### src/rtl/morph_seq_pkg.sv
// morph_seq_pkg: opcode field layout and sequencer state encoding
`define OPCODE_WIDTH 16
package morph_seq_pkg;
  localparam int EL_W = 9;
  localparam int MOP_W = 3;
  localparam int LOP_W = 3;
  localparam logic [2:0] ST_IDLE = 3'd0;
  localparam logic [2:0] ST_FETCH = 3'd1;
  localparam logic [2:0] ST_ISSUE = 3'd2;
  localparam logic [2:0] ST_WAIT = 3'd3;
  localparam logic [2:0] ST_TX_REQ = 3'd4;
  localparam logic [2:0] ST_TX_WAIT = 3'd5;
  localparam logic [2:0] ST_DONE = 3'd6;
  typedef enum logic [2:0] {
    IDLE = ST_IDLE,
    FETCH = ST_FETCH,
    ISSUE = ST_ISSUE,
    WAIT = ST_WAIT,
    TX_REQ = ST_TX_REQ,
    TX_WAIT = ST_TX_WAIT,
    DONE = ST_DONE
  } state_t;
  typedef struct packed {
    logic [EL_W-1:0] el;
    logic [MOP_W-1:0] morph_op;
    logic morph_in_select;
    logic [LOP_W-1:0] logic_op;
  } opcode_t;
endpackage

### src/rtl/morph_opcode_ram.sv
// morph_opcode_ram: 1W/1R synchronous opcode store, read latency 1
module morph_opcode_ram #(
  parameter int ProgAddrWidth = 3,
  parameter int OpcodeWidth = 16
) (
  input  logic                     clk,
  input  logic                     we,
  input  logic [ProgAddrWidth-1:0] waddr,
  input  logic [OpcodeWidth-1:0]   wdata,
  input  logic [ProgAddrWidth-1:0] raddr,
  output logic [OpcodeWidth-1:0]   rdata
);
  logic [OpcodeWidth-1:0] r_mem [2**ProgAddrWidth];
  always_ff @(posedge clk) begin
    if (we) r_mem[waddr] <= wdata;
    rdata <= r_mem[raddr];
  end
endmodule

### src/rtl/morph_program_sequencer.sv
// morph_program_sequencer: runs a loadable opcode program, then hands off to serial TX (MORPH_SEQ_STEP_EN adds single-step input)
module morph_program_sequencer
  import morph_seq_pkg::*;
#(
  parameter int ProgAddrWidth = 3,
  parameter int OpcodeWidth = `OPCODE_WIDTH,
  parameter int OpLatency = 2
) (
  input  logic                     clk,
  input  logic                     rst,
`ifdef MORPH_SEQ_STEP_EN
  input  logic                     step,
`endif
  input  logic                     prog_we,
  input  logic [ProgAddrWidth-1:0] prog_addr,
  input  logic [OpcodeWidth-1:0]   prog_wdata,
  input  logic [ProgAddrWidth:0]   prog_len,
  input  logic                     start,
  output logic                     busy,
  output logic                     done,
  output logic                     err,
  output logic                     proc_ce,
  output logic                     proc_first,
  output logic [OpcodeWidth-1:0]   opcode,
  output logic                     tx_start,
  input  logic                     tx_busy
);
  localparam int LW = $clog2(OpLatency + 1);
  localparam int Depth = 1 << ProgAddrWidth;
  state_t r_state, w_next;
  logic [ProgAddrWidth-1:0] r_pc;
  logic [ProgAddrWidth:0] r_len;
  logic [LW-1:0] r_lat;
  logic r_err;
  logic [OpcodeWidth-1:0] w_rdata;
  logic w_len_ok, w_last, w_step, w_accept;
`ifdef MORPH_SEQ_STEP_EN
  assign w_step = step;
`else
  assign w_step = 1'b1;
`endif
  assign w_len_ok = prog_len != '0 && prog_len <= (ProgAddrWidth+1)'(Depth);
  assign w_accept = r_state == IDLE && start && w_len_ok;
  assign w_last = {1'b0, r_pc} == r_len - (ProgAddrWidth+1)'(1);
  morph_opcode_ram #(.ProgAddrWidth(ProgAddrWidth), .OpcodeWidth(OpcodeWidth)) u_ram (
    .clk(clk),
    .we(prog_we && !busy),
    .waddr(prog_addr),
    .wdata(prog_wdata),
    .raddr(r_pc),
    .rdata(w_rdata)
  );
  always_comb begin
    w_next = r_state;
    case (r_state)
      IDLE: w_next = w_accept ? FETCH : IDLE;
      FETCH: w_next = w_step ? ISSUE : FETCH;
      ISSUE: w_next = WAIT;
      WAIT: w_next = r_lat == LW'(1) ? (w_last ? TX_REQ : FETCH) : WAIT;
      TX_REQ: w_next = tx_busy ? TX_WAIT : TX_REQ;
      TX_WAIT: w_next = tx_busy ? TX_WAIT : DONE;
      DONE: w_next = IDLE;
      default: w_next = IDLE;
    endcase
  end
  always_ff @(posedge clk) begin
    if (rst) begin
      r_state <= IDLE;
      r_pc <= '0;
      r_len <= '0;
      r_lat <= '0;
      r_err <= 1'b0;
    end else begin
      r_state <= w_next;
      r_err <= r_state == IDLE && start && !w_len_ok;
      if (w_accept) begin
        r_len <= prog_len;
        r_pc <= '0;
      end
      if (r_state == ISSUE) r_lat <= LW'(OpLatency);
      else if (r_state == WAIT) begin
        r_lat <= r_lat - LW'(1);
        if (r_lat == LW'(1) && !w_last) r_pc <= r_pc + 1'b1;
      end
    end
  end
  assign busy = r_state != IDLE && r_state != DONE;
  assign done = r_state == DONE;
  assign err = r_err;
  assign proc_ce = r_state == ISSUE;
  assign proc_first = proc_ce && r_pc == '0;
  assign opcode = proc_ce ? w_rdata : '0;
  assign tx_start = r_state == TX_REQ;
endmodule

### config.mk
export PLATFORM = ihp-sg13g2
export DESIGN_NAME = morph_program_sequencer
export DESIGN_NICKNAME = d
export VERILOG_FILES = /design/src/rtl/morph_seq_pkg.sv /design/src/rtl/morph_opcode_ram.sv /design/src/rtl/morph_program_sequencer.sv
export SDC_FILE = /design/constraint.sdc
export NUM_CORES = 1
export LEC_CHECK = 0
export BUFFER_PORTS_ARGS = -buffer_cell sg13g2_buf_2
export CAP_MARGIN = 0
export CORE_ASPECT_RATIO = 1.5
export CORE_MARGIN = 22
export CORE_UTILIZATION = 45
export CTS_BUF_LIST = sg13g2_buf_8
export CTS_CLUSTER_SIZE = 6
export DETAILED_ROUTE_END_ITERATION = 10
export HOLD_SLACK_MARGIN = 0.08
export SYNTH_ARGS = -nofsm -noshare
export SYNTH_HDL_FRONTEND = slang
export SYNTH_SLANG_ARGS = --single-unit
export TNS_END_PERCENT = 10
### constraint.sdc
create_clock -name clk -period 1.6 [get_ports clk]
set_input_delay 0.32 -clock clk [delete_from_list [all_inputs] [get_ports clk]]
set_output_delay 0.32 -clock clk [all_outputs]
set_load 0.05 [all_outputs]
==> out/results.env, run 1 <==
FAILED_CHECKS='fanout limit'
DRCVIOLATIONCOUNT=0
CLOCK_TREE.BUFFER_DEPTH=3
TAPCELL.INSERTED=0
DESIGN.PORTCOUNT=50
CLOCK_TREE.HTREE_LEVEL_COUNT=5
PIN_COUNT_OF_THE_BIGGEST_NET_ENTERING_GLOBAL_ROUTING=17
MAXSLEWHEADROOM=0.837
FIN_WORST_HOLD_SLACK_PS=183
CTS_TREE='done'
DESIGN_POWER_TOTAL_mW=11.6
FINALSETUPTNS_PS=0
FLOORPLAN.ROWS=55
WORST-PATH-MAX-FANOUT=8
FINCLKSKEW_PS=9.67
PLACED_AREA_SQ_UM=14600
DRT_WL_TOTAL_MICRONS=21700
DIE_W_MICRONS=185
NET-SWITCHING-POWER_mW=1.91
WORST_PATH_MAX_DELAY_CELL='sg13g2_dfrbpq_2'
WORST-SETUP-PATH-TYPE='flop to output pin'
FINALHOLDVIOLCOUNT=0
METAL3ROUTEDLENGTH_MICRONS=9420
DR.MAX_LAYER_USED='Metal4'
SHARE_OF_TOTAL_POWER_CONSUMED_BY_NET_SWITCHING=0.164
PLACE_WORST_SETUP_SLACK_PS=173
CRIT_BUF_INV=2
RSZ0062_AT_GRT='no'
GRT_REMAINING_OVERFLOW=0
CRIT_ARRIVAL_PS=1150
NETLIST_TOP_CELLS_AREA='sg13g2_dfrbpq_1 57%, sg13g2_mux2_1 20%, sg13g2_mux4_1 9.1%'
CLOCK_POWER_SHARE=0.292
POWER.DENSITY_CELL_AREA_nW_PER_UM2=737
DP_CELLS=697
FINAL_NETS=776
SYNTH_TOP_CELL_BY_AREA='sg13g2_dfrbpq_1'
YOSYS_WARNINGS=1
WL_METAL4_MICRONS=128
TIGHTESTPINTRANSITION_PS=410
P_COMB_FRAC=0.100
WORST_PATH_LARGEST_CELL_DELAY_PS=220
WORSTPATHREQUIRED_PS=1280
FLOORPLAN.DIE_AREA_SQ_UM=47200
DRTPASS1ITERATIONS=4
TOTAL_OF_MAX_CAP_VIOLATIONS=0
TRITONCTS.NUM_BUFFERS=49
DRV_FANOUT=1
HPWL_DP_MICRONS=15700
POST_SYNTHESIS_CELL_AREA_SQ_UM=13400
FLOW.AREA_GROWTH_FROM_SYNTHESIS_PCT=18.1
CORE_SQ_UM=29200
CELL_TYPE_GROUP_WITH_THE_LARGEST_TOTAL_DELAY_ON_THE_CRITICAL_PATH='simple AND/OR/NAND/NOR gates'
SYN_AREA_PER_CELL_SQ_UM=26.6
METAL2WIRELENGTH_MICRONS=12200
CTS_ROOT_BUFFER='sg13g2_buf_8'
LAYOUT_SETUP_WS_PS=127
STATIC-LEAKAGE-POWER_nW=940
ROUTABILITYCONGESTION=0.496
ENDPOINT_KIND='output pin'
HP-CLASS='primary input to flop'
GRT_PASS1_WL_MICRONS=34000
POSTSYNTHREGISTERBITS=157
DETAILROUTE.VIA_COUNT=4217
SEQPWRFRAC=0.607
CTS_NUM_SINKS=157
FLOORPLAN.INITIALDENSITY=0.458
FINALWORSTPATHREQUIREDPERIOD_PS=1470
ROUTE.DETAILED.WL_PER_INST_MICRONS=29.0
DOMINANTREGCELLSYNTH='sg13g2_dfrbpq_1'
FINALNONFILLERCELLS=749
WORSTSKEWPAIRLATENCY_PS=300
DETAIL-ROUTE-ANTENNA-NETS=0
MAX_CLOCK_FREQ_GHz=0.679
PLACE.PORT_BUFFERS=49
VDD_DROP_MAX_mV=8.81
STDCELL_AREA_SQ_UM=15800
GRT_UTIL_ALL_LAYERS=0.0647
DETAILEDROUTE.FIRSTITERATIONVIOLATIONS=188
REPORT.FINAL.SLEW_VIOL_COUNT=0
ANTENNA_VIOLATIONS_BEFORE_REPAIR=0
SYNTH_TOP_AREA_FRAC=0.575
WORSTPATHCELLLIST='nor2_2, and2_2, buf_8, and2_1, buf_2'
CTS_HOLD_REPAIR.BUFFERS=0
AVGVIACOUNTPERCELL=5.63
DIE_Y_MICRONS=255
OUTCOME='finished with violations'
FINAL_CORE_UTIL=0.541
SYNTH.YOSYS.SEQ_AREA_SHARE=0.575
FINAL_MIN_PERIOD_OVER_CLOCK_PERIOD=0.920
POST_SYNTH_NUM_CELL_TYPES=34
CP-START-KIND='flop'
GRT_PASS1_VIAS=4747
POST_ROUTE_CELLS_DRIVE_ABOVE_1_SHARE=0.167
CTS.REPORTEDPATHS.CLKPINSLEW_PS=30
DIODES=0
NETLIST_INSTANCES=503
TIMING.FINAL.SETUP_VIOLATIONS=0
CELLINTERNALPOWER_mW=9.74
-- state kept, by name (all words and copies together) (netlist names) --
register     count
u_ram.rdata     16
u_ram.r_mem    128
r_state          3
r_pc             3
r_lat            2
r_len            4
err              1
-- cell families (layout without fill, tap and decap cells) --
kind of cell              count (synthesis)  in the layout  share of synthesized area
muxes                                   178            178                      0.289
DFF                                     157            157                      0.575
and+or+nand+nor                          80             80                     0.0570
buffers and inverters                    61            151                     0.0576
AOI/OAI and AO/OA                        22             22                     0.0165
xor gates and xnor gates                  4              4                    0.00434
other                                     1            157                   0.000542
-- timing repair --
item,in CTS,in global routing
setup endpoints to repair,15,17
cloned,0,0
gates resized for setup,2,12
pin swaps,0,1
setup buffers,0,0
-- placed cells by master (no fill, tap or decap) --
| cell type | n |
|---|---|
| sg13g2_nand2b_2 | 1 |
| sg13g2_a22oi_1 | 1 |
| sg13g2_nand2b_1 | 5 |
| sg13g2_or2_1 | 2 |
| sg13g2_buf_4 | 8 |
| sg13g2_tiehi | 157 |
| sg13g2_xnor2_1 | 3 |
| sg13g2_nand3b_1 | 2 |
| sg13g2_nor2_2 | 1 |
| sg13g2_dfrbpq_1 | 155 |
| sg13g2_a221oi_1 | 3 |
| sg13g2_nor2b_1 | 4 |
| sg13g2_nand2_1 | 11 |
| sg13g2_nor3_2 | 5 |
| sg13g2_xor2_1 | 1 |
| sg13g2_and3_2 | 1 |
| sg13g2_a21o_1 | 1 |
| sg13g2_nor2_1 | 7 |
| sg13g2_nor3_1 | 8 |
| sg13g2_nor4_1 | 2 |
| sg13g2_buf_2 | 54 |
| sg13g2_nand3_1 | 9 |
| sg13g2_buf_8 | 51 |
| sg13g2_o21ai_1 | 6 |
| sg13g2_mux4_1 | 32 |
| sg13g2_and3_1 | 1 |
| sg13g2_and4_1 | 1 |
| sg13g2_a21oi_1 | 11 |
| sg13g2_and2_2 | 2 |
| sg13g2_dfrbpq_2 | 2 |
| sg13g2_and2_1 | 18 |
| sg13g2_inv_1 | 13 |
| sg13g2_mux2_1 | 146 |
| sg13g2_buf_1 | 25 |
-- cell type report --
type	count	area, sq um
fillers	1553	13400
flip-flops and latches	157	7690
multi-input cells	284	4910
clock buffers	49	1160
tie cells	157	1140
repair buffers	89	835
inverters	10	54.4
clock inverters	3	16.3
-- cell usage after synthesis, types with 2 or more instances --
master and count:
sg13g2_buf_16 4, sg13g2_nor2b_1 4, sg13g2_nor2_1 7, sg13g2_or2_1 2, sg13g2_and2_1 19, sg13g2_nand3_1 9
sg13g2_nor4_1 2, sg13g2_o21ai_1 6, sg13g2_buf_1 26, sg13g2_nand2b_1 5, sg13g2_nand2_1 11, sg13g2_nor3_2 5
sg13g2_buf_2 4, sg13g2_xnor2_1 3, sg13g2_dfrbpq_1 157, sg13g2_nand3b_1 2, sg13g2_buf_8 7, sg13g2_nor3_1 8
sg13g2_a221oi_1 3, sg13g2_inv_1 10, sg13g2_buf_4 10, sg13g2_a21oi_1 11, sg13g2_mux4_1 32, sg13g2_mux2_1 146
-- final timing paths --
path	start	to	slack (ps)	cells after the start
setup reg to reg	r_state[1]$_SDFF_PP0_	u_ram.r_mem[0][5]$_DFFE_PP_	150	6
hold reg to reg	u_ram.r_mem[5][11]$_DFFE_PP_	u_ram.r_mem[5][11]$_DFFE_PP_	310	1
setup / recovery	r_state[2]$_SDFF_PP0_	opcode[5]	130	5
hold / removal	rst	r_len[2]$_SDFFE_PP0P_	180	2
-- power by group through the flow --
stage	Sequential [mW]	Clock, mW	Combinational (mW)
final	7.07	3.41	1.17
after global routing	7.16	3.64	1.28
after CTS	7.09	3.46	1.17
after detailed placement	7.12	0	1.15
after global placement	7.09	0	1.13
after floorplan	6.97	0	1.00
-- layer usage --
| metal | up-vias | GRT usage |
|---|---|---|
| Metal5 | - | 0 |
| Metal4 | 0 | 0 |
| Metal3 | 41 | 0.0994 |
| Metal2 | 1880 | 0.167 |
| Metal1 | 2296 | - |
Power figures use the tool's default switching activity.
==> inputs of run 2 (changes only) <==
--- a/config.mk
+++ b/config.mk
@@ -5,8 +5,8 @@
 export SDC_FILE = /design/constraint.sdc
 export NUM_CORES = 1
 export LEC_CHECK = 0
+export ABC_AREA = 1
 export BUFFER_PORTS_ARGS = -buffer_cell sg13g2_buf_2
-export CAP_MARGIN = 0
 export CORE_ASPECT_RATIO = 1.5
 export CORE_MARGIN = 22
 export CORE_UTILIZATION = 45
==> out/results.env, run 2 <==
FINAL_MIN_PERIOD_OVER_CLOCK_PERIOD=0.922
FINALSETUPTNS_PS=0
CTS_TREE='done'
TIMING.RR.START='r_state[0]$_SDFF_PP0_'
DRTPASS1ITERATIONS=4
TOTAL_OF_MAX_CAP_VIOLATIONS=0
DIE_W_MICRONS=185
GRT_PASS1_WL_MICRONS=38000
FINALWORSTPATHREQUIREDPERIOD_PS=1480
WORST_PATH_LARGEST_CELL_DELAY_PS=210
DESIGN.PORTCOUNT=50
WORST_PATH_MAX_DELAY_CELL='sg13g2_dfrbpq_2'
TOP_REGISTER='u_ram.r_mem'
AVGVIACOUNTPERCELL=5.39
WORSTPATHCELLLIST='inv_2, nor2_2, inv_1, nor2_2, inv_2, buf_4, nor3_2, buf_8'
FLOORPLAN.DIE_AREA_SQ_UM=47200
CTS_NUM_SINKS=157
DRT_WL_TOTAL_MICRONS=24200
HP_START='rst'
DRV_FANOUT=1
FLOW.AREA_GROWTH_FROM_SYNTHESIS_PCT=21.8
FAILED_CHECKS='fanout limit'
R2R_SETUP_SLACK_PS=220
DRCVIOLATIONCOUNT=0
FINAL_NETS=1137
DETAILROUTE.VIA_COUNT=5979
FINALHOLDVIOLCOUNT=0
ENDPOINT_KIND='output pin'
CLOCK_TREE.HTREE_LEVEL_COUNT=5
HP-CLASS='primary input to flop'
PLACE.PORT_BUFFERS=49
FINAL_COMMON_CELL='sg13g2_o21ai_1'
SYNTH.YOSYS.SEQ_AREA_SHARE=0.574
PLACE_WORST_SETUP_SLACK_PS=173
REPORT.FINAL.SLEW_VIOL_COUNT=0
CTS_HOLD_REPAIR.BUFFERS=0
DOMINANTREGCELLSYNTH='sg13g2_dfrbpq_1'
TIGHTESTPINTRANSITION_PS=276
CRIT_ARRIVAL_PS=1160
SYNTH_TOP_CELL_BY_AREA='sg13g2_dfrbpq_1'
TRITONCTS.NUM_BUFFERS=49
CORE_SQ_UM=29200
PIN_COUNT_OF_THE_BIGGEST_NET_ENTERING_GLOBAL_ROUTING=17
POST_SYNTH_NUM_CELL_TYPES=27
WORSTSKEWPAIRLATENCY_PS=300
WORSTPATHREQUIRED_PS=1280
DP_CELLS=1056
POST_ROUTE_CELLS_DRIVE_ABOVE_1_SHARE=0.125
REGTOREGENDPOINT='u_ram.r_mem[6][12]$_DFFE_PP_'
FINALNONFILLERCELLS=1110
TIMING.FINAL.SETUP_VIOLATIONS=0
WORST-SETUP-PATH-TYPE='flop to output pin'
RSZ0062_AT_GRT='yes'
GRT_PASS1_VIAS=5979
REG2REG_DEPTH=7
MAXSLEWHEADROOM=0.890
DETAIL-ROUTE-ANTENNA-NETS=0
TAPCELL.INSERTED=0
FINAL_CORE_UTIL=0.558
LAYOUT_SETUP_WS_PS=124
CTS_ROOT_BUFFER='sg13g2_buf_8'
DESIGN_POWER_TOTAL_mW=11.8
HPWL_DP_MICRONS=18100
CLOCK_TREE.BUFFER_DEPTH=3
POST-SYNTH-TOP-COUNT-CELL='sg13g2_o21ai_1'
MOSTFREQUENTLAYOUTCELLS='189 x sg13g2_o21ai_1, 157 x sg13g2_tiehi, 155 x sg13g2_nand2_1, 155 x sg13g2_dfrbpq_1, 64 x sg13g2_inv_1'
POST_SYNTHESIS_CELL_AREA_SQ_UM=13400
NETLIST_INSTANCES=825
FIN_WORST_HOLD_SLACK_PS=165
YOSYS_WARNINGS=1
CP-START-KIND='flop'
FLOORPLAN.ROWS=55
WORSTHOLDPATHCELLS=2
CRIT_BUF_INV=5
CTS.REPORTEDPATHS.CLKPINSLEW_PS=20
DIE_Y_MICRONS=255
ROUTABILITYCONGESTION=0.485
POSTSYNTHREGISTERBITS=157
MAX_CLOCK_FREQ_GHz=0.678
FINCLKSKEW_PS=6.26
NETLIST_TOP_CELLS_COUNT='189 x sg13g2_o21ai_1, 157 x sg13g2_dfrbpq_1, 155 x sg13g2_nand2_1'
DIODES=0
SYNTH_TOP_AREA_FRAC=0.574
STATIC-LEAKAGE-POWER_nW=892
FLOORPLAN.INITIALDENSITY=0.458
MIN_DELAY_WORST_ENDPOINT='err$_SDFF_PP0_'
ANTENNA_VIOLATIONS_BEFORE_REPAIR=0
POWER.DENSITY_CELL_AREA_nW_PER_UM2=722
DETAILEDROUTE.FIRSTITERATIONVIOLATIONS=280
OUTCOME='finished with violations'
SYN_AREA_PER_CELL_SQ_UM=16.2
REG.LARGEST.LIST='u_ram.r_mem x128, u_ram.rdata x16, r_len x4'
LARGEST_REGISTER_FFS=128
ROUTE.DETAILED.WL_PER_INST_MICRONS=21.8
GRT_UTIL_ALL_LAYERS=0.0711
VDD_DROP_MAX_mV=14.8
PLACED_AREA_SQ_UM=15000
GRT_REMAINING_OVERFLOW=0
NETLIST_TOP_CELLS_AREA='sg13g2_dfrbpq_1 57%, sg13g2_o21ai_1 13%, sg13g2_nand2_1 8.4%'
CELL_TYPE_GROUP_WITH_THE_LARGEST_TOTAL_DELAY_ON_THE_CRITICAL_PATH='buffers and inverters'
STDCELL_AREA_SQ_UM=16300
WORST-PATH-MAX-FANOUT=8
run 2: repair_timing:
item	CTS	global route
gates resized for setup	7	12
setup endpoints to repair	16	16
setup buffers	0	2
pin swaps	0	1
run 2: cells by family after synthesis:
group / synth area share
AO/OA/AOI/OAI: 0.171
XOR/XNOR: 0.00325
buffers and inverters: 0.0691
flip-flops: 0.574
multiplexers: 0.00271
other: 0.000542
AND/OR/NAND/NOR: 0.179
run 2: final cells by class:
cell class                 count  area [sq um]
clock buffer                  49          1160
inverter                      66           372
multi-input combinational    552          4780
sequential                   157          7690
tie                          157          1140
timing repair buffer         126          1160
fill                        1631         12900
clock inverter                 3          16.3
run 2: routing by layer:
layer	wire length, microns	up-vias	global-route usage
Metal5	0	-	0
Metal4	819	0	0.000569
Metal3	10300	80	0.107
Metal2	13100	2659	0.185
Metal1	-	3240	-
run 2: worst max-delay path by stage:
stage	slack, ps	cells after the start	endpoint	start
final	120	8	proc_first	r_state[1]$_SDFF_PP0_
after global routing	-10	8	opcode[7]	r_state[1]$_SDFF_PP0_
after CTS	2	8	proc_first	r_state[1]$_SDFF_PP0_
after detailed placement	170	8	proc_first	r_state[1]$_SDFF_PP0_
after global placement	170	8	proc_first	r_state[1]$_SDFF_PP0_
after floorplan	-150	7	opcode[10]	r_state[1]$_SDFF_PP0_
run 2: where the power goes:
| part | switching (mW) | internal, mW |
|---|---|---|
| combinational | 0.673 | 0.596 |
| sequential | 0.329 | 6.76 |
| clock | 1.17 | 2.24 |
run 2: worst reg2reg max path, stage delays in order (launching register included):
cell and delay, ps:
sg13g2_dfrbpq_1 240, sg13g2_nor3_2 140, sg13g2_o21ai_1 180, sg13g2_nor2_2 170, sg13g2_nand2_2 160, sg13g2_buf_4 140
sg13g2_buf_2 110, sg13g2_o21ai_1 100
==> inputs of run 3 (changes only) <==
--- a/config.mk
+++ b/config.mk
@@ -13,7 +13,8 @@
 export CTS_BUF_LIST = sg13g2_buf_8
 export CTS_CLUSTER_SIZE = 6
 export DETAILED_ROUTE_END_ITERATION = 10
-export HOLD_SLACK_MARGIN = 0.08
+export HOLD_SLACK_MARGIN = 0.06
+export PLACE_DENSITY = 0.76
 export SYNTH_ARGS = -nofsm -noshare
 export SYNTH_HDL_FRONTEND = slang
 export SYNTH_SLANG_ARGS = --single-unit
==> out/results.env, run 3 (synthesis results as in run 2) <==
TOP_REGISTER='u_ram.r_mem'
DETAILROUTE.VIA_COUNT=6097
FINALNONFILLERCELLS=1114
FINAL_COMMON_CELL='sg13g2_o21ai_1'
CP-START-KIND='flop'
MAX_CLOCK_FREQ_GHz=0.680
MOSTFREQUENTLAYOUTCELLS='189 x sg13g2_o21ai_1, 157 x sg13g2_tiehi, 156 x sg13g2_dfrbpq_1, 155 x sg13g2_nand2_1, 70 x sg13g2_buf_1'
REG.LARGEST.LIST='u_ram.r_mem x128, u_ram.rdata x16, r_len x4'
STATIC-LEAKAGE-POWER_nW=895
FLOORPLAN.ROWS=55
TIGHTESTPINTRANSITION_PS=301
METAL3ROUTEDLENGTH_MICRONS=10100
DRTPASS1ITERATIONS=4
DP_CELLS=1062
DIODES=0
CORE_SQ_UM=29200
REPORT.FINAL.SLEW_VIOL_COUNT=0
POWER.DENSITY_CELL_AREA_nW_PER_UM2=720
CTS.REPORTEDPATHS.CLKPINSLEW_PS=30
DETAIL-ROUTE-ANTENNA-NETS=0
FINALWORSTPATHREQUIREDPERIOD_PS=1470
FAILED_CHECKS='fanout limit'
GRT_REMAINING_OVERFLOW=0
ANTENNA_VIOLATIONS_BEFORE_REPAIR=0
CTS_NUM_SINKS=157
CRIT_ARRIVAL_PS=1150
PLACE.PORT_BUFFERS=49
WORST-SETUP-PATH-TYPE='flop to output pin'
GRT_UTIL_ALL_LAYERS=0.0711
RSZ0062_AT_GRT='no'
R2R_SETUP_SLACK_PS=220
FLOORPLAN.DIE_AREA_SQ_UM=47200
HPWL_DP_MICRONS=18100
WORSTPATHCELLLIST='inv_2, nor2_2, inv_1, nor2_2, inv_2, buf_4, nor2b_1, buf_8'
FINAL_NETS=1141
TIMING.FINAL.SETUP_VIOLATIONS=0
POST_ROUTE_CELLS_DRIVE_ABOVE_1_SHARE=0.123
GRT_PASS1_WL_MICRONS=38400
ROUTABILITYCONGESTION=0.498
TRITONCTS.NUM_BUFFERS=49
MAXSLEWHEADROOM=0.880
DRT_WL_TOTAL_MICRONS=24300
WORSTSKEWPAIRLATENCY_PS=300
CLOCK_TREE.BUFFER_DEPTH=3
WORST_PATH_LARGEST_CELL_DELAY_PS=210
FLOORPLAN.INITIALDENSITY=0.458
PLACED_AREA_SQ_UM=15100
VDD_DROP_MAX_mV=15.3
ROUTE.DETAILED.WL_PER_INST_MICRONS=21.8
DESIGN.PORTCOUNT=50
FINAL_MIN_PERIOD_OVER_CLOCK_PERIOD=0.919
DETAILEDROUTE.FIRSTITERATIONVIOLATIONS=369
DIE_W_MICRONS=185
TOTAL_OF_MAX_CAP_VIOLATIONS=0
DR.MAX_LAYER_USED='Metal4'
ENDPOINT_KIND='output pin'
GRT_PASS1_VIAS=6066
CTS_TREE='done'
FLOW.AREA_GROWTH_FROM_SYNTHESIS_PCT=22.7
CTS_HOLD_REPAIR.BUFFERS=0
WORSTPATHREQUIRED_PS=1280
TAPCELL.INSERTED=0
LARGEST_REGISTER_FFS=128
FINCLKSKEW_PS=7.79
HP-CLASS='primary input to flop'
CTS_ROOT_BUFFER='sg13g2_buf_8'
OUTCOME='finished with violations'
AVGVIACOUNTPERCELL=5.47
WORST-PATH-MAX-FANOUT=8
FINAL_CORE_UTIL=0.562
DIE_Y_MICRONS=255
PIN_COUNT_OF_THE_BIGGEST_NET_ENTERING_GLOBAL_ROUTING=17
DRV_FANOUT=1
CLOCK_TREE.HTREE_LEVEL_COUNT=5
METAL2WIRELENGTH_MICRONS=13400
DRCVIOLATIONCOUNT=0
STDCELL_AREA_SQ_UM=16400
WORST_PATH_MAX_DELAY_CELL='sg13g2_dfrbpq_2'
FINALHOLDVIOLCOUNT=0
WL_METAL4_MICRONS=834
[run 3: cell types whose count changed in the layout (fill, tap and decap cells not counted), sizes merged]
| cell | before | now |
|---|---|---|
| buf | 175 | 179 |
[run 3: repair_timing]
| action | in CTS | in global routing |
|---|---|---|
| resized for setup | 8 | 29 |
| setup endpoints to repair | 14 | 14 |
| setup buffers | 0 | 0 |
[run 3: final timing paths]
| check | start | endpoint | cells after the start |
|---|---|---|---|
| max | r_state[1]$_SDFF_PP0_ | opcode[5] | 8 |
| min | rst | err$_SDFF_PP0_ | 2 |
| max reg2reg | r_state[2]$_SDFF_PP0_ | u_ram.r_mem[7][6]$_DFFE_PP_ | 7 |
| min reg2reg | u_ram.r_mem[4][9]$_DFFE_PP_ | u_ram.r_mem[4][9]$_DFFE_PP_ | 2 |
[run 3: worst max-delay path: cells and delay by family, from the launching register on]
| kind | cells | cell delay, ps |
|---|---|---|
| simple gates | 3 | 240 |
| flops | 1 | 210 |
| buf+inv | 5 | 380 |
[run 3: through the flow]
| stage | setup slack, ps | setup TNS, ps | total power, mW | hold slack [ps] |
|---|---|---|---|---|
| floorplan | -148 | -1680 | 8.03 | 265 |
| global placement | 263 | 0 | 8.31 | 275 |
| detailed placement | 229 | 0 | 8.38 | 280 |
| CTS | 7.88 | 0 | 11.8 | 145 |
| global route | 13.9 | 0 | 12.3 | 142 |
| finish | 129 | 0 | 11.8 | 163 |
[run 3: final cells by class]
| type | instances | area [sq um] |
|---|---|---|
| clock buffers | 49 | 1160 |
| repair buffers | 130 | 1250 |
| multi-input cells | 552 | 4810 |
| clock inverters | 3 | 16.3 |
| flip-flops and latches | 157 | 7690 |
| fillers | 1613 | 12800 |
| tie cells | 157 | 1140 |
| inverters | 66 | 372 |
[run 3: routing by layer]
layer / up-vias / global-route usage
Metal3: 135 / 0.105
Metal4: 0 / 0.000379
Metal5: - / 0
Metal2: 2701 / 0.188
Metal1: 3261 / -
[run 3: power breakdown]
| part | switching [mW] | internal, mW |
|---|---|---|
| Sequential | 0.342 | 6.76 |
| Combinational | 0.698 | 0.620 |
| Clock | 1.17 | 2.24 |
| Total | 2.21 | 9.62 |
